This run uses the ASAP7 PDK with modified .lib files. The gates' delay, capacitance and power values were changed, so the results differ from those of the original ASAP7. The other PDK files (.lef, .gds, wire RC) are unchanged.

File: config.mk
export PLATFORM = asap7
export DESIGN_NAME = spi_mstr_gen2
export DESIGN_NICKNAME = d
export VERILOG_FILES = /design/src/rtl/spi_pkg.sv /design/src/rtl/spi_sclk_div.sv /design/src/rtl/spi_mstr_gen2.sv
export SDC_FILE = /design/constraint.sdc
export NUM_CORES = 1
export LEC_CHECK = 0
export ABC_AREA = 1
export BUFFER_PORTS_ARGS = -buffer_cell BUFx2_ASAP7_75t_R
export CORE_ASPECT_RATIO = 0.6
export CORE_UTILIZATION = 55
export CORNER = WC
export CTS_CLUSTER_DIAMETER = 15
export DETAILED_ROUTE_END_ITERATION = 10
export PLACE_DENSITY = 0.88
export SLEW_MARGIN = 20
export SYNTH_ARGS = -nofsm -noshare
export SYNTH_HDL_FRONTEND = slang
export SYNTH_SLANG_ARGS = --single-unit
export WC_NLDM_LIB_FILES = /design/modified/asap7sc7p5t_AO_RVT_SS_nldm_211120.lib /design/modified/asap7sc7p5t_INVBUF_RVT_SS_nldm_220122.lib /design/modified/asap7sc7p5t_OA_RVT_SS_nldm_211120.lib /design/modified/asap7sc7p5t_SIMPLE_RVT_SS_nldm_211120.lib /design/modified/asap7sc7p5t_SEQ_RVT_SS_nldm_220123.lib
File: constraint.sdc
# times in ps, capacitances in fF
create_clock -name clk -period 650 [get_ports clk]
set_clock_uncertainty 10 [all_clocks]
set_input_delay 97.5 -clock clk [delete_from_list [all_inputs] [get_ports clk]]
set_output_delay 97.5 -clock clk [all_outputs]
set_load 5 [all_outputs]
File: src/rtl/spi_pkg.sv
// Shared types and constants for the SPI master.
package spi_pkg;

    typedef enum logic [2:0] {
        StIdle,
        StFront,
        StShift,
        StBack,
        StHold
    } spi_state_t;

    typedef struct packed {
        logic cpol;
        logic cpha;
    } spi_mode_t;

    localparam spi_mode_t MODE0 = '{cpol: 1'b0, cpha: 1'b0};
    localparam spi_mode_t MODE1 = '{cpol: 1'b0, cpha: 1'b1};
    localparam spi_mode_t MODE2 = '{cpol: 1'b1, cpha: 1'b0};
    localparam spi_mode_t MODE3 = '{cpol: 1'b1, cpha: 1'b1};

endpackage

File: src/rtl/spi_sclk_div.sv
// SCLK divider: free-running counter while enabled. It produces a tick at every
// half-period boundary, and splits ticks into leading/trailing edge strobes by the counter MSB.
module spi_sclk_div #(
    parameter int unsigned DIV_LOG2 = 5
) (
    input  logic clk_i,
    input  logic rst_ni,
    input  logic en_i,
    input  logic clr_i,
    output logic tick_o,
    output logic lead_o,
    output logic trail_o
);

    localparam logic [DIV_LOG2-2:0] HalfMax = '1;

    logic [DIV_LOG2-1:0] cnt_q, cnt_d;

    assign tick_o  = en_i && (cnt_q[DIV_LOG2-2:0] == HalfMax);
    assign lead_o  = tick_o && !cnt_q[DIV_LOG2-1];
    assign trail_o = tick_o && cnt_q[DIV_LOG2-1];

    // Count while enabled; restart from zero when idle or when the parent changes phase.
    always_comb begin
        cnt_d = cnt_q + 1'b1;
        if (!en_i || clr_i) begin
            cnt_d = '0;
        end
    end

    // Counter register with synchronous reset.
    always_ff @(posedge clk_i) begin
        if (!rst_ni) begin
            cnt_q <= '0;
        end else begin
            cnt_q <= cnt_d;
        end
    end

endmodule

File: src/rtl/spi_mstr_gen2.sv
// SPI master: one DATA_W-bit word per request, all four modes, NUM_SS selects,
// optional SS hold between words for bursts to the same slave.
module spi_mstr_gen2
    import spi_pkg::*;
#(
    parameter int unsigned DATA_W   = 16,
    parameter int unsigned DIV_LOG2 = 5,
    parameter int unsigned NUM_SS   = 2,
    localparam int unsigned SEL_W   = (NUM_SS > 1) ? $clog2(NUM_SS) : 1
) (
    input  logic              clk,
    input  logic              rst_n,
    input  logic              wrt,
    input  logic [DATA_W-1:0] cmd,
    input  logic [SEL_W-1:0]  ss_sel,
    input  logic [1:0]        mode,
    input  logic              hold_ss,
    input  logic              MISO,
    output logic              SCLK,
    output logic              MOSI,
    output logic [NUM_SS-1:0] SS_n,
    output logic              busy,
    output logic              done,
    output logic [DATA_W-1:0] rd_data
);

    localparam int unsigned       EDGE_W    = $clog2(2 * DATA_W);
    localparam logic [EDGE_W-1:0] LAST_EDGE = EDGE_W'(2 * DATA_W - 1);

    spi_state_t          state_q;
    logic [DATA_W-1:0]   sr_q;
    logic [DATA_W-1:0]   rd_q;
    logic [SEL_W-1:0]    sel_q;
    spi_mode_t           mode_q;
    logic                hold_q;
    logic                sclk_q;
    logic [NUM_SS-1:0]   ss_n_q;
    logic                busy_q;
    logic                done_q;
    logic                gap_q;   // one-cycle deselect before switching slaves out of HOLD
    logic                samp_q;
    logic [EDGE_W-1:0]   edge_cnt_q;

    logic wrt_ok;
    logic div_en;
    logic div_clr;
    logic tick;
    logic lead;
    logic trail;
    logic last_edge;

    // Active-low select pattern with only the addressed slave low.
    function automatic logic [NUM_SS-1:0] ss_mask(input logic [SEL_W-1:0] s);
        logic [NUM_SS-1:0] m;
        for (int unsigned i = 0; i < NUM_SS; i++) begin
            m[i] = (32'(s) != i);
        end
        return m;
    endfunction

    assign wrt_ok    = wrt && (32'(ss_sel) < NUM_SS);
    assign last_edge = (edge_cnt_q == LAST_EDGE);

    assign div_en  = ((state_q == StFront) && !gap_q) || (state_q == StShift) ||
                     (state_q == StBack);
    // SHIFT wraps naturally every period; FRONT/BACK end on a half period and must restart.
    assign div_clr = tick && (state_q != StShift);

    spi_sclk_div #(
        .DIV_LOG2 (DIV_LOG2)
    ) u_div (
        .clk_i   (clk),
        .rst_ni  (rst_n),
        .en_i    (div_en),
        .clr_i   (div_clr),
        .tick_o  (tick),
        .lead_o  (lead),
        .trail_o (trail)
    );

    // Transfer FSM with registered outputs.
    always_ff @(posedge clk) begin
        if (!rst_n) begin
            state_q    <= StIdle;
            sr_q       <= '0;
            rd_q       <= '0;
            sel_q      <= '0;
            mode_q     <= MODE0;
            hold_q     <= 1'b0;
            sclk_q     <= 1'b0;
            ss_n_q     <= '1;
            busy_q     <= 1'b0;
            done_q     <= 1'b0;
            gap_q      <= 1'b0;
            samp_q     <= 1'b0;
            edge_cnt_q <= '0;
        end else begin
            done_q <= 1'b0;
            unique case (state_q)
                StIdle: begin
                    if (wrt_ok) begin
                        state_q <= StFront;
                        sr_q    <= cmd;
                        sel_q   <= ss_sel;
                        mode_q  <= spi_mode_t'(mode);
                        hold_q  <= hold_ss;
                        sclk_q  <= mode[1];
                        ss_n_q  <= ss_mask(ss_sel);
                        busy_q  <= 1'b1;
                    end
                end
                StFront: begin
                    if (gap_q) begin
                        gap_q  <= 1'b0;
                        ss_n_q <= ss_mask(sel_q);
                    end else if (tick) begin
                        state_q    <= StShift;
                        edge_cnt_q <= '0;
                    end
                end
                StShift: begin
                    if (tick) begin
                        sclk_q     <= ~sclk_q;
                        edge_cnt_q <= edge_cnt_q + 1'b1;
                        if (lead) begin
                            if (!mode_q.cpha) begin
                                samp_q <= MISO;
                            end else if (edge_cnt_q != '0) begin
                                // First leading edge only launches the MSB already on MOSI.
                                sr_q <= {sr_q[DATA_W-2:0], samp_q};
                            end
                        end else if (trail) begin
                            if (!mode_q.cpha) begin
                                sr_q <= {sr_q[DATA_W-2:0], samp_q};
                            end else begin
                                samp_q <= MISO;
                                // No leading edge follows the last sample, so fold it in now.
                                if (last_edge) begin
                                    sr_q <= {sr_q[DATA_W-2:0], MISO};
                                end
                            end
                        end
                        if (last_edge) begin
                            state_q <= StBack;
                        end
                    end
                end
                StBack: begin
                    sclk_q <= mode_q.cpol;
                    if (tick) begin
                        done_q <= 1'b1;
                        busy_q <= 1'b0;
                        rd_q   <= sr_q;
                        if (hold_q) begin
                            state_q <= StHold;
                        end else begin
                            state_q <= StIdle;
                            ss_n_q  <= '1;
                        end
                    end
                end
                StHold: begin
                    if (wrt_ok) begin
                        sr_q   <= cmd;
                        sel_q  <= ss_sel;
                        mode_q <= spi_mode_t'(mode);
                        hold_q <= hold_ss;
                        sclk_q <= mode[1];
                        busy_q <= 1'b1;
                        if (ss_sel == sel_q) begin
                            state_q    <= StShift;
                            edge_cnt_q <= '0;
                        end else begin
                            state_q <= StFront;
                            ss_n_q  <= '1;
                            gap_q   <= 1'b1;
                        end
                    end
                end
                default: state_q <= StIdle;
            endcase
        end
    end

    assign SCLK    = sclk_q;
    assign MOSI    = sr_q[DATA_W-1];
    assign SS_n    = ss_n_q;
    assign busy    = busy_q;
    assign done    = done_q;
    assign rd_data = rd_q;

endmodule

File: asap7_excerpts/config.mk
# From asap7/config.mk (excerpt)
# A value set with ?= is a default, which the design's own settings replace.
export DONT_USE_CELLS          = *x1p*_ASAP7* *xp*_ASAP7*
export DONT_USE_CELLS          += SDF* ICG*
export IO_PLACER_H             ?= M4
export IO_PLACER_V             ?= M5
export PLACE_DENSITY ?= 0.60
export MIN_ROUTING_LAYER       ?= M2
export MIN_CLK_ROUTING_LAYER   ?= M4
export MAX_ROUTING_LAYER       ?= M7
File: asap7_excerpts/tech.lef
# From asap7/lef/asap7_tech_1x_201209.lef (excerpt)
LAYER M1
  TYPE ROUTING ;
  DIRECTION VERTICAL ;
  PITCH 0.036 ;
  WIDTH 0.018 ;
END M1
LAYER M2
  TYPE ROUTING ;
  DIRECTION HORIZONTAL ;
  WIDTH 0.018 ;
  PITCH 0.045 0.036 ;
END M2
LAYER M3
  TYPE ROUTING ;
  DIRECTION VERTICAL ;
  PITCH 0.036 ;
  WIDTH 0.018 ;
END M3
LAYER M4
  TYPE ROUTING ;
  DIRECTION HORIZONTAL ;
  PITCH 0.048 ;
  WIDTH 0.024 ;
END M4
LAYER M5
  TYPE ROUTING ;
  DIRECTION VERTICAL ;
  PITCH 0.048 ;
  WIDTH 0.024 ;
END M5
LAYER M6
  TYPE ROUTING ;
  DIRECTION HORIZONTAL ;
  PITCH 0.064 ;
  WIDTH 0.032 ;
END M6
LAYER M7
  TYPE ROUTING ;
  DIRECTION VERTICAL ;
  PITCH 0.064 ;
  WIDTH 0.032 ;
  TYPE ROUTING ;
  DIRECTION VERTICAL ;
END M7
# From asap7/lef/asap7sc7p5t_28_R_1x_220121a.lef (excerpt)
SITE asap7sc7p5t
  CLASS CORE ;
  SIZE 0.054 BY 0.270 ;
END asap7sc7p5t
File: asap7_excerpts/setRC.tcl
# From asap7/setRC.tcl (excerpt)
# Resistance in kohm and capacitance in fF, per um of wire. Final timing uses extracted values instead.
set_layer_rc -layer M2 -resistance 4.62311E-02 -capacitance 1.84542E-01
set_layer_rc -layer M3 -resistance 3.63251E-02 -capacitance 1.53955E-01
set_layer_rc -layer M4 -resistance 2.03083E-02 -capacitance 1.89434E-01
set_layer_rc -layer M5 -resistance 1.93005E-02 -capacitance 1.71593E-01
set_layer_rc -layer M6 -resistance 1.18619E-02 -capacitance 1.76146E-01
set_layer_rc -layer M7 -resistance 1.25311E-02 -capacitance 1.47030E-01
set_wire_rc -signal -resistance 3.23151E-02 -capacitance 1.73323E-01
set_wire_rc -clock -resistance 5.13971E-02 -capacitance 1.44549E-01
File: asap7_excerpts/modified/cells.lib
/* modified .lib: these are not the original PDK's values */
/* An excerpt, not the whole library; the values are the modified ones that the flow read. It holds,
   for a selection of cell families, the type with the most instances after synthesis of run 1. Some
   cells of the worst setup path after layout of run 1 are included. Delay tables are given for some
   arcs of that path, cut to the rows and columns near its slews and loads. Where several tables fit
   an arc's edges, the slowest sets its delay; tables that set no delay on this path are left out.
   Further tables are examples, with their first few index points only. Units and nominal
   conditions, the same in each file, are given once. Everything else is left out. */
/* /design/modified/asap7sc7p5t_AO_RVT_SS_nldm_211120.lib (modified) */
library (asap7sc7p5t_AO_RVT_SS_nldm_211120) {
  delay_model : table_lookup;
  capacitive_load_unit (1,ff);
  leakage_power_unit : "1pW";
  time_unit : "1ps";
  voltage_unit : "1V";
  nom_voltage : 0.63;
  lu_table_template (delay_template_7x7_x1) {
    variable_1 : input_net_transition;
    variable_2 : total_output_net_capacitance;
  }
  power_lut_template (power_template_7x7_x1) {
    variable_1 : input_transition_time;
    variable_2 : total_output_net_capacitance;
  }
  cell (AOI21x1_ASAP7_75t_R) {
    area : 0.11664;
    leakage_power () {
      value : 1754.51;
    }
    pin (Y) {
      direction : output;
      function : "(!A1 * !B) + (!A2 * !B)";
      timing () {
        related_pin : "A1";
        timing_sense : negative_unate;
        timing_type : combinational;
        cell_rise (delay_template_7x7_x1) {
          index_1 ("5, 10, 20");
          index_2 ("0.36, 0.72, 1.44");
          values ( \
            "14.333, 17.2582, 22.8906", \
            "15.7477, 18.6943, 24.4082", \
            "18.4252, 21.5157, 27.2597" \
          );
        }
      }
      internal_power () {
        related_pin : "B";
        when : "(!A1 * !A2)";
        rise_power (power_template_7x7_x1) {
          index_1 ("5, 10");
          index_2 ("0.36, 0.72");
          values ( \
            "0.319037, 0.322943", \
            "0.313538, 0.31561" \
          );
        }
      }
    }
    pin (A1) {
      direction : input;
      capacitance : 0.998566;
      rise_capacitance : 0.990186;
      fall_capacitance : 0.998566;
    }
    pin (A2) {
      direction : input;
      capacitance : 0.858791;
      rise_capacitance : 0.858791;
      fall_capacitance : 0.85661;
    }
    pin (B) {
      direction : input;
      capacitance : 1.03436;
      rise_capacitance : 1.03436;
      fall_capacitance : 1.03231;
    }
  }
}
/* /design/modified/asap7sc7p5t_INVBUF_RVT_SS_nldm_220122.lib (modified) */
library (asap7sc7p5t_INVBUF_RVT_SS_nldm_211120) {
  lu_table_template (delay_template_7x7_x1) {
    variable_1 : input_net_transition;
    variable_2 : total_output_net_capacitance;
  }
  power_lut_template (power_template_7x7_x1) {
    variable_1 : input_transition_time;
    variable_2 : total_output_net_capacitance;
  }
  cell (BUFx2_ASAP7_75t_R) {
    area : 0.0729;
    leakage_power () {
      value : 2131.07;
    }
    pin (Y) {
      direction : output;
      function : "A";
    }
    pin (A) {
      direction : input;
      capacitance : 0.68884;
      rise_capacitance : 0.68884;
      fall_capacitance : 0.68867;
    }
  }
  cell (BUFx6f_ASAP7_75t_R) {
    area : 0.1458;
    pin (Y) {
      direction : output;
      function : "A";
      timing () {
        related_pin : "A";
        timing_sense : positive_unate;
        timing_type : combinational;
        cell_rise (delay_template_7x7_x1) {
          index_1 ("40, 80");
          index_2 ("2.88, 5.76, 11.52");
          values ( \
            "33.3329, 37.1398, 44.0346", \
            "42.8025, 46.8078, 53.8005" \
          );
        }
      }
    }
    pin (A) {
      direction : input;
      capacitance : 1.52217;
      rise_capacitance : 1.52217;
      fall_capacitance : 1.52051;
    }
  }
  cell (INVx1_ASAP7_75t_R) {
    area : 0.04374;
    leakage_power () {
      value : 678.872;
    }
    pin (Y) {
      direction : output;
      function : "!A";
      internal_power () {
        related_pin : "A";
        rise_power (power_template_7x7_x1) {
          index_1 ("5, 10, 20");
          index_2 ("0.72, 1.44, 2.88");
          values ( \
            "0.097796, 0.0993057, 0.100379", \
            "0.0950004, 0.0971522, 0.0984174", \
            "0.091797, 0.0932848, 0.0948702" \
          );
        }
      }
    }
    pin (A) {
      direction : input;
      capacitance : 0.538252;
      rise_capacitance : 0.538252;
      fall_capacitance : 0.537644;
    }
  }
  cell (INVx2_ASAP7_75t_R) {
    area : 0.05832;
    pin (Y) {
      direction : output;
      function : "!A";
      timing () {
        related_pin : "A";
        timing_sense : negative_unate;
        timing_type : combinational;
        cell_fall (delay_template_7x7_x1) {
          index_1 ("80, 160");
          index_2 ("5.76, 11.52, 23.04");
          values ( \
            "49.8025, 69.9683, 102.251", \
            "68.155, 96.7705, 137.294" \
          );
        }
      }
    }
    pin (A) {
      direction : input;
      capacitance : 1.0317;
      rise_capacitance : 1.0317;
      fall_capacitance : 1.03011;
    }
  }
}
/* /design/modified/asap7sc7p5t_OA_RVT_SS_nldm_211120.lib (modified) */
library (asap7sc7p5t_OA_RVT_SS_nldm_211120) {
  lu_table_template (delay_template_7x7_x1) {
    variable_1 : input_net_transition;
    variable_2 : total_output_net_capacitance;
  }
  cell (OA211x2_ASAP7_75t_R) {
    area : 0.11664;
    pin (Y) {
      direction : output;
      function : "(A1 * B * C) + (A2 * B * C)";
      timing () {
        related_pin : "B";
        timing_sense : positive_unate;
        timing_type : combinational;
        when : "(A1 * A2 * C)";
        cell_fall (delay_template_7x7_x1) {
          index_1 ("80, 160");
          index_2 ("1.44, 2.88, 5.76");
          values ( \
            "124.484, 133.928, 149.158", \
            "164.65, 175.041, 190.855" \
          );
        }
      }
    }
    pin (A1) {
      direction : input;
      capacitance : 0.588273;
      rise_capacitance : 0.58507;
      fall_capacitance : 0.588273;
    }
    pin (A2) {
      direction : input;
      capacitance : 0.625824;
      rise_capacitance : 0.625824;
      fall_capacitance : 0.625239;
    }
    pin (B) {
      direction : input;
      capacitance : 0.474425;
      rise_capacitance : 0.474425;
      fall_capacitance : 0.467916;
    }
    pin (C) {
      direction : input;
      capacitance : 0.487703;
      rise_capacitance : 0.487703;
      fall_capacitance : 0.47875;
    }
  }
  cell (OA21x2_ASAP7_75t_R) {
    area : 0.10206;
    leakage_power () {
      value : 4217.7;
    }
    pin (Y) {
      direction : output;
      function : "(A1 * B) + (A2 * B)";
    }
    pin (A1) {
      direction : input;
      capacitance : 0.666907;
      rise_capacitance : 0.66083;
      fall_capacitance : 0.666907;
    }
    pin (A2) {
      direction : input;
      capacitance : 0.705801;
      rise_capacitance : 0.705801;
      fall_capacitance : 0.704789;
    }
    pin (B) {
      direction : input;
      capacitance : 0.69109;
      rise_capacitance : 0.69109;
      fall_capacitance : 0.683211;
    }
  }
}
/* /design/modified/asap7sc7p5t_SIMPLE_RVT_SS_nldm_211120.lib (modified) */
library (asap7sc7p5t_SIMPLE_RVT_SS_nldm_211120) {
  lu_table_template (delay_template_7x7_x1) {
    variable_1 : input_net_transition;
    variable_2 : total_output_net_capacitance;
  }
  cell (AND2x2_ASAP7_75t_R) {
    area : 0.08748;
    leakage_power () {
      value : 2122.95;
    }
    pin (Y) {
      direction : output;
      function : "(A * B)";
    }
    pin (A) {
      direction : input;
      capacitance : 0.451971;
      rise_capacitance : 0.451971;
      fall_capacitance : 0.441526;
    }
    pin (B) {
      direction : input;
      capacitance : 0.495292;
      rise_capacitance : 0.494787;
      fall_capacitance : 0.495292;
    }
  }
  cell (AND3x1_ASAP7_75t_R) {
    area : 0.08748;
    pin (Y) {
      direction : output;
      function : "(A * B * C)";
      timing () {
        related_pin : "B";
        timing_sense : positive_unate;
        timing_type : combinational;
        cell_rise (delay_template_7x7_x1) {
          index_1 ("5, 10, 20, 40");
          index_2 ("0.72, 1.44, 2.88, 5.76, 11.52, 23.04");
          values ( \
            "35.3397, 41.5422, 52.3126, 72.2229, 111.077, 188.425", \
            "36.6812, 42.8721, 53.63, 73.5439, 112.405, 189.72", \
            "39.2295, 45.3979, 56.1656, 76.0809, 114.95, 192.277", \
            "44.1832, 50.3181, 61.0686, 81.0104, 119.883, 197.227" \
          );
        }
      }
    }
    pin (A) {
      direction : input;
      capacitance : 0.554155;
      rise_capacitance : 0.552516;
      fall_capacitance : 0.554155;
    }
    pin (B) {
      direction : input;
      capacitance : 0.516244;
      rise_capacitance : 0.516244;
      fall_capacitance : 0.507004;
    }
    pin (C) {
      direction : input;
      capacitance : 0.515446;
      rise_capacitance : 0.515446;
      fall_capacitance : 0.50442;
    }
  }
  cell (NAND2x1_ASAP7_75t_R) {
    area : 0.08748;
    leakage_power () {
      value : 1856.22;
    }
    pin (Y) {
      direction : output;
      function : "(!A) + (!B)";
      timing () {
        related_pin : "A";
        timing_sense : negative_unate;
        timing_type : combinational;
        cell_rise (delay_template_7x7_x1) {
          index_1 ("5, 10");
          index_2 ("0.72, 1.44");
          values ( \
            "16.4549, 21.6725", \
            "18.2623, 23.5247" \
          );
        }
      }
    }
    pin (A) {
      direction : input;
      capacitance : 1.02664;
      rise_capacitance : 1.02664;
      fall_capacitance : 0.990586;
    }
    pin (B) {
      direction : input;
      capacitance : 1.02613;
      rise_capacitance : 1.02603;
      fall_capacitance : 1.02613;
    }
  }
  cell (NOR2x1_ASAP7_75t_R) {
    area : 0.08748;
    leakage_power () {
      value : 1366.06;
    }
    pin (Y) {
      direction : output;
      function : "(!A * !B)";
      timing () {
        related_pin : "A";
        timing_sense : negative_unate;
        timing_type : combinational;
        cell_rise (delay_template_7x7_x1) {
          index_1 ("5, 10, 20");
          index_2 ("0.72, 1.44, 2.88");
          values ( \
            "20.0804, 26.7765, 40.0226", \
            "22.4306, 29.1764, 42.477", \
            "26.4992, 33.2954, 46.6769" \
          );
        }
      }
    }
    pin (A) {
      direction : input;
      capacitance : 1.32569;
      rise_capacitance : 1.28746;
      fall_capacitance : 1.32569;
    }
    pin (B) {
      direction : input;
      capacitance : 1.34747;
      rise_capacitance : 1.34747;
      fall_capacitance : 1.34504;
    }
  }
  cell (OR4x1_ASAP7_75t_R) {
    area : 0.10206;
    leakage_power () {
      value : 1084.6;
    }
    pin (Y) {
      direction : output;
      function : "(A) + (B) + (C) + (D)";
      timing () {
        related_pin : "A";
        timing_sense : positive_unate;
        timing_type : combinational;
        cell_rise (delay_template_7x7_x1) {
          index_1 ("5, 10, 20");
          index_2 ("0.72, 1.44, 2.88");
          values ( \
            "28.8065, 36.0985, 50.0685", \
            "31.6068, 38.9002, 52.9463", \
            "36.8903, 44.1989, 58.0826" \
          );
        }
      }
    }
    pin (A) {
      direction : input;
      capacitance : 0.553988;
      rise_capacitance : 0.553988;
      fall_capacitance : 0.55117;
    }
    pin (B) {
      direction : input;
      capacitance : 0.50988;
      rise_capacitance : 0.503481;
      fall_capacitance : 0.50988;
    }
    pin (C) {
      direction : input;
      capacitance : 0.505853;
      rise_capacitance : 0.497947;
      fall_capacitance : 0.505853;
    }
    pin (D) {
      direction : input;
      capacitance : 0.524946;
      rise_capacitance : 0.515291;
      fall_capacitance : 0.524946;
    }
  }
  cell (XOR2x2_ASAP7_75t_R) {
    area : 0.16038;
    leakage_power () {
      value : 6056.42;
    }
    pin (Y) {
      direction : output;
      function : "(A * !B) + (!A * B)";
      timing () {
        related_pin : "A";
        timing_sense : positive_unate;
        timing_type : combinational;
        when : "!B";
        cell_rise (delay_template_7x7_x1) {
          index_1 ("5, 10, 20");
          index_2 ("1.44, 2.88");
          values ( \
            "31.4247, 37.2331", \
            "32.8103, 38.6063", \
            "35.1973, 40.9931" \
          );
        }
      }
    }
    pin (A) {
      direction : input;
      capacitance : 1.13532;
      rise_capacitance : 1.0499;
      fall_capacitance : 1.13532;
    }
    pin (B) {
      direction : input;
      capacitance : 1.20755;
      rise_capacitance : 1.20755;
      fall_capacitance : 1.19682;
    }
  }
}
/* /design/modified/asap7sc7p5t_SEQ_RVT_SS_nldm_220123.lib (modified) */
library (asap7sc7p5t_SEQ_RVT_SS_nldm_220123) {
  lu_table_template (delay_template_7x7) {
    variable_1 : input_net_transition;
    variable_2 : total_output_net_capacitance;
  }
  power_lut_template (passive_power_template_7x1) {
    variable_1 : input_transition_time;
  }
  cell (DFFHQNx1_ASAP7_75t_R) {
    area : 0.2916;
    leakage_power () {
      value : 2801.93;
    }
    pin (QN) {
      direction : output;
      function : "IQN";
      timing () {
        related_pin : "CLK";
        timing_sense : non_unate;
        timing_type : rising_edge;
        cell_fall (delay_template_7x7) {
          index_1 ("40, 80");
          index_2 ("1.44, 2.88, 5.76");
          values ( \
            "127.994, 146.705, 173.955", \
            "143.196, 161.899, 189.146" \
          );
        }
      }
    }
    pin (CLK) {
      direction : input;
      capacitance : 0.437705;
      rise_capacitance : 0.437636;
      fall_capacitance : 0.437705;
      internal_power () {
        when : "(!D * !QN)";
        fall_power (passive_power_template_7x1) {
          index_1 ("5, 10");
          values ( \
            "0.392633, 0.390803" \
          );
        }
      }
    }
    pin (D) {
      direction : input;
      capacitance : 0.514231;
      rise_capacitance : 0.514231;
      fall_capacitance : 0.508284;
    }
    ff (IQN,IQNN) {
      clocked_on : "CLK";
      next_state : "!D";
    }
  }
}
The following results are with the modified .lib, not the original.
# The excerpt's cells in the synthesized netlist of run 1
[synth_cell_usage]
columns = ["cell", "count", "area_um2"]
rows = [
  ["INVx1", 96, 4.199],
  ["AOI21x1", 59, 6.882],
  ["DFFHQNx1", 56, 16.330],
  ["OA21x2", 39, 3.980],
  ["NAND2x1", 38, 3.324],
  ["AND2x2", 32, 2.799],
  ["AND3x1", 22, 1.925],
  ["BUFx2", 14, 1.021],
  ["OA211x2", 6, 0.700],
  ["NOR2x1", 4, 0.350],
  ["OR4x1", 3, 0.306],
  ["INVx2", 3, 0.175],
  ["XOR2x2", 2, 0.321],
  ["types not in the excerpt (13)", 37, 4.316],
  ["total", 411, 46.627],
]

# Slew, load and delay along the final worst setup path of run 1
# Loads are pin plus wire capacitance. Wire resistance can move a delay away from a plain table lookup.
[layout_launch]
path_kind = "register to register"
launch_clock_arrival_ps = 92.3
[layout_path_arcs]
columns = ["cell", "pins", "edge_in_out", "input_wire_delay_ps", "input_slew_ps", "fanout", "load_cap_fF", "arc_delay_ps", "t_out_ps"]
rows = [
  ["DFFHQNx1", "CLK -> QN", "rise -> fall", 0.0, 47.8, 5, 4.24, 162.3, 254.6],
  ["INVx3", "A -> Y", "fall -> rise", 0.5, 100.5, 3, 3.46, 39.0, 294.1],
  ["BUFx6f", "A -> Y", "rise -> rise", 0.3, 49.0, 5, 3.51, 36.2, 330.6],
  ["AND3x1", "B -> Y", "rise -> rise", 0.2, 16.2, 2, 1.45, 44.5, 375.3],
  ["AND3x1", "B -> Y", "rise -> rise", 0.2, 33.5, 9, 8.29, 96.0, 471.4],
  ["INVx2", "A -> Y", "rise -> fall", 1.0, 136.7, 17, 15.29, 99.9, 572.4],
  ["OA211x2", "B -> Y", "fall -> fall", 1.9, 125.5, 1, 0.67, 141.9, 716.2],
]
[layout_path_end]
arrival_time_ps = 716.3
t_required_ps = 735.3
slack_ps = 19.0

The following results are with the modified .lib, not the original.
==> run_results.csv, run 1 <==
group,metric,value,unit
run,timing.max_cap.violations,0,
route,wire_length_reported_by_the_detailed_router,881,um
critical_path,crit_path_max_incr_delay,162,ps
placed_design,port_buffers,45,
yosys,mappedNetlistNets,435,
global_route,grt_max_degree,29,
clock_network,cts-buffers-inserted,5,
placed_design,dp_hpwl,667.6,um
critical_path,timing_worst_setup_path_type,"flip-flop to flip-flop",
floorplan,fp.dieArea,126.8,um^2
layout,nets,488,
sta,worst-slew-pin-transition,188.9,ps
route,drtIter0Drc,87,
worst_hold_path,hold_path_startpoint,"cmd[11]",
layout,syn2layout_area_growth,12.35,%
critical_path,setup.worst_path.start_class,"flip-flop",
worst_hold_path,hold_path.class,"primary input to flip-flop",
critical_path,endpoint_required_time_on_the_critical_path,735,ps
global_route,grt-ovfl-total,0,
sta,final_hold_viol_count,0,
power_and_ir_drop,total_leakage_power,775.4,nW
power_and_ir_drop,power_consumption,0.0003061,W
critical_path,crit_path_top_delay_cell,"DFFHQNx1",
critical_path,worstPathArrival,716,ps
clock_network,clock_sink_count,56,
critical_path,timing.rr.end,"busy",
clock_network,clock_tree_from_tritoncts,"done",
yosys,ys.warnings.count,1,
route,drc_errors,0,
critical_path,timing.critical_path.fanout_max,17,
yosys,syn-cell-area,46.63,um^2
layout,antenna-diode-count,0,
critical_path,critical_path.reg2reg.startpoint,"state_q[0]",
layout,final_layout_size_suffix_gt1_share,34.84,%
sta,post-route-min-period,631.0,ps
clock_network,max-clock-path-buffers,2,
placed_design,dp_slack,-29.13,ps
sta,setup-violations-final,0,
yosys,synth_top_area_cell,"DFFHQNx1",
clock_network,cts_root_buf,"BUFx4",
floorplan,chipWidth,13.89,um
yosys,synth_top_cells_by_count,"INVx1 (96), AOI21x1 (59), DFFHQNx1 (56)",
clock_network,h-tree-depth,2,
critical_path,path_cells,"INVx3 > BUFx6f > AND3x1 > AND3x1 > INVx2 > OA211x2",
sta,finalWorstSetupSlack,18.98,ps
worst_hold_path,hold_end,"sr_q[11]",
clock_network,clk-insertion-delay-late,92,ps
layout,layout.cell_area.non_filler,52.39,um^2
global_route,grt_pass1_wl,1.447,mm
placed_design,gp_congestion,0.5730,
floorplan,placement_rows,26,
floorplan,die-height,9.132,um
route,route.antenna.remaining_nets,0,
clock_network,cts_hold_repair.buffers,0,
yosys,synth.area.top_cells,"DFFHQNx1 (35%), AOI21x1 (15%), INVx1 (9.0%)",
yosys,syn_inst,411,
critical_path,cp_common_cell,"AND3x1",
route,routed-via-count,3448,
route,wire_per_inst,1.704,um
critical_path,rr_worst_depth,6,
sta,final.period_utilization,97.08,%
clock_network,path_clk_slew,48,ps
yosys,yosysSeqAreaShare,35.02,%
layout,multiInputGateArea,24.23,um^2
power_and_ir_drop,cellPowerDensity,5842,nW/um^2
sta,setup_repair_after_global_routing_missed_its_margin,"false",
route,vias_per_cell,6.669,
critical_path,setup.worst_path.end_class,"flip-flop",
placed_design,detailed_place.area,50.96,um^2
yosys,synth.top_cell.area_share,35.02,%
sta,max_clock_freq,1585,MHz
route,detail_route.first_pass.iterations,5,
floorplan,initial_core_util,56.16,%
worst_hold_path,worst_hold_path.num_cells,4,
yosys,ys_ff_latch,56,
status,result_of_the_run,"finished, final reports clean",
global_route,grtUsageTotal,8.674,%
layout,seq_area,16.33,um^2
yosys,synth_cell_types,26,
global_route,first_global_vias,3236,
yosys,synth_ff_type,"DFFHQNx1",
sta,slew_violations,0,
power_and_ir_drop,vdd_ir_drop_max,1704,uV
critical_path,reg2reg_setup_slack,19,ps
sta,worst_slew_margin_rel,40.97,%
yosys,synth_area_per_inst,0.1134,um^2
yosys,asyncSetResetFlopFracSynth,0,%
yosys,yosys.cell_count.top_type,"INVx1",
floorplan,design.portCount,46,
floorplan,placeableCoreArea,83.02,um^2
layout,layout.filler_cells,458,
## state kept, by name (all words and copies together) (netlist names)
signal and count:
rd_data 16, sr_q 16, edge_cnt_q 5, u_div.cnt_q 5
state_q 3, SS_n 2, mode_q 2, SCLK 1
busy 1, done 1, gap_q 1, hold_q 1
samp_q 1, sel_q 1
## placed cells by master (no fill, tap or decap), types with 3 or more instances in the layout
cell and count:
AO21x1 19, NAND2x1 38, AOI21x1 59, INVx2 5
DFFHQNx1 56, INVx1 94, BUFx3 3, OR4x1 3
AOI211x1 3, BUFx4 5, NOR2x1 4, OA211x2 6
BUFx2 59, AND2x2 32, AND3x1 22, OA21x2 39
## area by class of cell
| type | instances | share of cell area, % |
|---|---|---|
| clock buffers | 7 | 1.531 |
| clock inverters | 1 | 0.1948 |
| inverters | 102 | 8.851 |
| multi-input cells | 236 | 46.26 |
| flip-flops and latches | 56 | 31.17 |
| well taps | 52 | 2.895 |
| repair buffers | 63 | 9.101 |
## timing repair
item                                    CTS  global route
resized for setup                         1             0
endpoints found under the setup margin    1            20
pin swaps                                 0             1
setup buffers                             0             6
## kinds of logic (layout without fill, tap and decap cells)
family                 count (synthesis)  in the layout  synth area share, %
XOR/XNOR                               2              2               0.6879
AO/OA/AOI/OAI                        130            130                30.86
buffers and inverters                119            173                13.01
flip-flops                            56             56                35.02
AND/OR/NAND/NOR                      104            104                20.42
## metal layers
| metal | wire, um | vias to the layer above | track usage, % |
|---|---|---|---|
| M7 | 0 | - | 0 |
| M3 | 378 | 252 | 15.53 |
| M2 | 358 | 1767 | 21.64 |
| M4 | 117 | 35 | 2.712 |
| M6 | 0 | 0 | 0 |
| M1 | - | 1394 | - |
| M5 | 27 | 0 | 2.585 |
## power by group
| part | total [W] | switching [W] | internal (W) |
|---|---|---|---|
| registers | 0.0000961 | 0.00000834 | 0.0000876 |
| logic | 0.000160 | 0.0000874 | 0.0000718 |
| clock network | 0.0000501 | 0.0000262 | 0.0000239 |
| total | 0.000306 | 0.000122 | 0.000183 |
## critical path, delay by kind of cell, from the launching register on
kind	cells	cell delay (ps)
and+or+nand+nor	2	140
DFF	1	162
buffers and inverters	3	175
AOI/OAI and AO/OA	1	142
## how the worst max path moves through the flow
stage / start / end / slack [ps] / cells past startpoint
floorplan: state_q[1] / sr_q[10] / 43 / 11
global placement: state_q[0] / busy / -7 / 5
detailed placement: state_q[0] / busy / -29 / 5
CTS: state_q[0] / sr_q[9] / 10 / 10
global route: state_q[0] / sr_q[7] / 0.6 / 10
finish: state_q[0] / busy / 19 / 6
## per-stage QoR
| stage | utilization, % | TNS [ps] | hold WS, ps | std cells |
|---|---|---|---|---|
| floorplan | - | 0 | 112.4 | 411 |
| global placement | 61.38 | -7.091 | 115.9 | 503 |
| detailed placement | 61.38 | -29.13 | 119.8 | 503 |
| CTS | 62.49 | 0 | 56.06 | 511 |
| global route | 63.10 | 0 | 55.03 | 517 |
| finish | 63.10 | 0 | 57.47 | 517 |
Note: power is estimated with default switching activity, not from simulation.
==> run 2: changes to the inputs <==
- CORE_ASPECT_RATIO: 0.6 -> default
The following results are with the modified .lib, not the original.
==> run_results.csv, run 2 (synthesized netlist as in run 1, its figures left out) <==
group,metric,value,unit
placed_design,dp_slack,17.24,ps
layout,nets,486,
sta,worst_slew_margin_rel,42.68,%
power_and_ir_drop,share_seq_of_total_power,33.2,%
floorplan,fp.dieArea,125.6,um^2
global_route,first_global_vias,3254,
sta,setup_tns,0,ps
route,drtIter0Drc,64,
route,detail_route.first_pass.iterations,3,
clock_network,cts_hold_repair.buffers,0,
critical_path,timing.critical_path.fanout_max,6,
power_and_ir_drop,internal_power,0.0001687,W
clock_network,clk-insertion-delay-late,101,ps
sta,post-route-min-period,627.0,ps
clock_network,cts-buffers-inserted,5,
critical_path,worstPathArrival,681,ps
critical_path,reg2reg_setup_slack,23,ps
global_route,grt_max_degree,29,
layout,final_layout_size_suffix_gt1_share,34.99,%
route,wire_per_inst,1.554,um
critical_path,setup.worst_path.start_class,"flip-flop",
global_route,grt_pass1_wl,1.401,mm
critical_path,timing_worst_setup_path_type,"flip-flop to flip-flop",
floorplan,initial_core_util,57.01,%
clock_network,max-clock-path-buffers,2,
placed_design,gp_congestion,0.5443,
clock_network,clock_tree_from_tritoncts,"done",
layout,antenna-diode-count,0,
sta,finalWorstSetupSlack,23.00,ps
sta,final_hold_viol_count,0,
global_route,grtUsageTotal,8.449,%
power_and_ir_drop,clock_power_share,13.4,%
global_route,grt-ovfl-total,0,
sta,worst-slew-pin-transition,183.4,ps
floorplan,chipWidth,11.21,um
run,timing.max_cap.violations,0,
clock_network,cts_root_buf,"BUFx2",
power_and_ir_drop,total_leakage_power,760.5,nW
clock_network,clock_sink_count,56,
sta,setup-violations-final,0,
placed_design,port_buffers,45,
clock_network,h-tree-depth,2,
critical_path,setup.worst_path.end_class,"flip-flop",
layout,finalCoreUtilization,64.28,%
power_and_ir_drop,pwr-share-comb,53.4,%
placed_design,dp_hpwl,624,um
layout,final_cell_mix,"INVx1 (94), BUFx2 (61), AOI21x1 (59), DFFHQNx1 (56), OA21x2 (39)",
route,routed-via-count,3367,
sta,max_clock_freq,1595,MHz
layout,layout.cells.most_common,"INVx1",
layout,syn2layout_area_growth,12.76,%
floorplan,placeableCoreArea,81.79,um^2
route,wire_length_reported_by_the_detailed_router,822,um
route,vias_per_cell,6.365,
power_and_ir_drop,vdd_ir_drop_max,1844,uV
clock_network,path_clk_slew,90,ps
floorplan,placement_rows,33,
worst_hold_path,hold_path.class,"primary input to flip-flop",
status,result_of_the_run,"finished, final reports clean",
sta,slew_violations,0,
critical_path,endpoint_required_time_on_the_critical_path,704,ps
power_and_ir_drop,cellPowerDensity,5540,nW/um^2
route,route.antenna.remaining_nets,0,
floorplan,design.portCount,46,
sta,setup_repair_after_global_routing_missed_its_margin,"false",
power_and_ir_drop,total_switching_power,0.0001218,W
power_and_ir_drop,sw_frac_of_total,41.82,%
sta,final.period_utilization,96.46,%
route,drc_errors,0,
floorplan,die-height,11.21,um
==> run 2: cell types whose count changed in the layout (fill, tap and decap cells not counted) <==
cell,delta
AND3x1,-2
AND3x2,+2
BUFx10,-1
BUFx2,+2
BUFx3,+2
BUFx4,-5
BUFx6f,-2
CKINVDCx6p67,+1
INVx4,+1
==> run 2: cell type report <==
type,instances,area [um^2]
fillers,408,29.22
clock buffers,5,0.3645
repair buffers,61,4.520
clock inverters,3,0.5395
well taps,66,1.925
multi-input cells,236,24.26
inverters,102,4.636
flip-flops and latches,56,16.33
==> run 2: path summary, 6_finish.rpt <==
path / from / cells past startpoint / end
min reg2reg: u_div.cnt_q[1] / 2 / u_div.cnt_q[1]
max reg2reg: state_q[1] / 9 / edge_cnt_q[3]
max: state_q[1] / 9 / edge_cnt_q[3]
min: cmd[10] / 4 / sr_q[10]
==> run 2: per-stage QoR <==
step                instance area [um^2]  hold WS (ps)  instances  total power [W]
floorplan                          46.63         112.4        411        0.0002356
global placement                   51.06         114.1        514        0.0002475
detailed placement                 51.23         117.6        516        0.0002494
CTS                                52.24         34.36        525        0.0002877
global route                       52.58         28.77        529        0.0003014
finish                             52.58         35.65        529        0.0002913
==> run 2: routing by layer <==
| layer | vias to the layer above | global-route usage (%) | routed length, um |
|---|---|---|---|
| M1 | 1390 | - | - |
| M2 | 1764 | 18.46 | 302 |
| M3 | 178 | 17.86 | 420 |
| M4 | 35 | 2.305 | 72 |
| M5 | 0 | 2.259 | 26 |
| M6 | 0 | 0 | 0 |
| M7 | - | 0 | 0 |
==> run 2: what timing repair did <==
| action | CTS | global route |
|---|---|---|
| setup endpoints to repair | 11 | 19 |
| setup buffers | 1 | 4 |
| gates resized for setup | 2 | 2 |
| pin swaps | 0 | 1 |
==> run 2: critical path: stages (launching register included) <==
cell	delay (ps)
DFFHQNx1	172
INVx2	49
AND3x2	67
INVx1	35
AND2x2	45
NAND2x1	28
AND3x2	72
AND2x2	62
NAND2x1	26
AOI21x1	24
==> run 2: power groups by stage <==
stage	clock network [W]	registers, W	logic (W)
finish	0.0000390	0.0000967	0.000156
detailed placement	0	0.0000997	0.000150
global route	0.0000417	0.0000976	0.000162
floorplan	0	0.0000990	0.000137
global placement	0	0.0000995	0.000148
CTS	0.0000395	0.0000968	0.000151
==> run 3: changes to the inputs <==
- CELL_PAD_IN_SITES_DETAIL_PLACEMENT: default -> 1
- CELL_PAD_IN_SITES_GLOBAL_PLACEMENT: default -> 1
- CORE_ASPECT_RATIO: default -> 0.75
- CORE_UTILIZATION: 55 -> 45
- PLACE_DENSITY: 0.88 -> 0.92
- clock period: 650 -> 680 ps (I/O delays scaled with it)
The following results are with the modified .lib, not the original.
==> run_results.csv, run 3 (synthesized netlist as in run 1, its figures left out) <==
group,metric,value,unit
layout,multiInputGateArea,24.23,um^2
global_route,grtUsageTotal,8.080,%
global_route,first_global_vias,3309,
route,drtIter0Drc,71,
clock_network,h-tree-depth,2,
status,result_of_the_run,"finished, final reports clean",
route,route.antenna.remaining_nets,0,
route,wire_per_inst,1.797,um
critical_path,cp_common_cell,"AOI21x1",
placed_design,dp_hpwl,727.8,um
critical_path,worstPathArrival,702,ps
critical_path,timing.rr.end,"sr_q[11]",
critical_path,setup.worst_path.end_class,"flip-flop",
floorplan,die-height,10.82,um
floorplan,fp.dieArea,148.7,um^2
route,wire_length_reported_by_the_detailed_router,940,um
sta,max_clock_freq,1522,MHz
layout,seq_area,16.33,um^2
power_and_ir_drop,cellPowerDensity,5374,nW/um^2
critical_path,rr_worst_depth,10,
sta,worst-slew-pin-transition,188.9,ps
layout,antenna-diode-count,0,
critical_path,setup.worst_path.start_class,"flip-flop",
layout,final_cell_mix,"INVx1 (95), AOI21x1 (59), DFFHQNx1 (56), BUFx2 (55), OA21x2 (39)",
clock_network,clock_sink_count,56,
global_route,grt_max_degree,29,
sta,setup_tns,0,ps
placed_design,port_buffers,45,
route,drc_errors,0,
clock_network,clk-insertion-delay-late,92,ps
clock_network,path_clk_slew,48,ps
clock_network,max-clock-path-buffers,2,
sta,final.period_utilization,96.60,%
layout,final_layout_size_suffix_gt1_share,33.77,%
critical_path,crit_path_max_incr_delay,155,ps
floorplan,chipWidth,13.75,um
sta,finalWorstSetupSlack,23.10,ps
critical_path,crit_path_top_delay_cell,"DFFHQNx1",
placed_design,placedCellCount,513,
layout,layout.cell_area.non_filler,52.05,um^2
floorplan,design.portCount,46,
sta,worst_slew_margin_rel,40.96,%
floorplan,placement_rows,32,
global_route,grt_pass1_wl,1.558,mm
clock_network,cts_hold_repair.buffers,0,
critical_path,reg2reg_setup_slack,23,ps
layout,post_layout_nonfiller_instances,523,
clock_network,cts_root_buf,"BUFx4",
layout,syn2layout_area_growth,11.63,%
route,detail_route.first_pass.iterations,3,
placed_design,gp_congestion,0.5848,
critical_path,timing_worst_setup_path_type,"flip-flop to flip-flop",
sta,slew_violations,0,
worst_hold_path,hold_path.class,"primary input to flip-flop",
power_and_ir_drop,vdd_ir_drop_max,1260,uV
critical_path,timing.critical_path.fanout_max,10,
sta,setup_repair_after_global_routing_missed_its_margin,"false",
critical_path,worstSetupStartpoint,"state_q[1]",
run,timing.max_cap.violations,0,
floorplan,initial_core_util,46.05,%
layout,layout.cells.most_common,"INVx1",
layout,finalCoreUtilization,51.41,%
sta,post-route-min-period,656.9,ps
clock_network,cts-buffers-inserted,5,
layout,nets,482,
floorplan,placeableCoreArea,101.2,um^2
critical_path,endpoint_required_time_on_the_critical_path,726,ps
sta,setup-violations-final,0,
route,vias_per_cell,6.488,
global_route,grt-ovfl-total,0,
clock_network,clock_tree_from_tritoncts,"done",
route,routed-via-count,3393,
power_and_ir_drop,total_leakage_power,757.3,nW
critical_path,cp-endpoint,"sr_q[11]",
critical_path,path_cells,"INVx2 > AND2x2 > AOI21x1 > INVx3 > AOI21x1 > NAND2x2 > BUFx2 > AOI21x1 > INVx1 > AOI21x1",
placed_design,dp_slack,-10.10,ps
critical_path,critical_path.reg2reg.startpoint,"state_q[1]",
layout,layout.filler_cells,760,
placed_design,detailed_place.area,51.15,um^2
sta,final_hold_viol_count,0,
run 3: layer usage:
metal,routed length [um],vias to the layer above,track usage [%]
M2,403,1824,19.19
M6,0,0,0
M4,63,34,1.819
M7,0,-,0
M1,-,1382,-
M5,27,0,1.871
M3,445,153,16.15
run 3: how the worst min path moves through the flow:
stage                               from              to  slack (ps)  cells after the start
after floorplan           u_div.cnt_q[1]  u_div.cnt_q[1]         112                      2
after global placement    u_div.cnt_q[1]  u_div.cnt_q[1]         115                      2
after detailed placement  u_div.cnt_q[1]  u_div.cnt_q[1]         117                      2
after CTS                         cmd[3]         sr_q[3]          62                      4
after global routing              cmd[3]         sr_q[3]          61                      4
final                             cmd[3]         sr_q[3]          64                      4
run 3: cell type report:
type                       count  share of cell area (%)
multi-input combinational    236                   46.55
sequential                    56                   31.37
inverter                     102                   8.908
timing repair buffer          57                   8.151
tap                           64                   3.585
clock buffer                   5                  0.9804
clock inverter                 3                  0.4482
run 3: where the power goes:
part / internal, W / switching (W)
clock: 0.0000153 / 0.0000247
combinational: 0.0000642 / 0.0000831
sequential: 0.0000838 / 0.00000777
total: 0.000163 / 0.000116
run 3: timing repair:
item                                    in CTS  in global routing
endpoints found under the setup margin       1                 11
setup buffers                                0                  2
gates cloned                                 0                  0
resized for setup                            1                  0
run 3: through the flow:
| step | hold slack, ps | power (W) |
|---|---|---|
| floorplan | 112.4 | 0.0002252 |
| global placement | 114.5 | 0.0002386 |
| detailed placement | 117.2 | 0.0002413 |
| CTS | 62.40 | 0.0002797 |
| global route | 61.13 | 0.0002900 |
| finish | 63.78 | 0.0002797 |
run 3: worst max-delay path: cells and delay by family (launching register included):
family	cells	cell delay, ps
buf+inv	4	186
compound gates	4	157
simple gates	2	110
flops	1	155
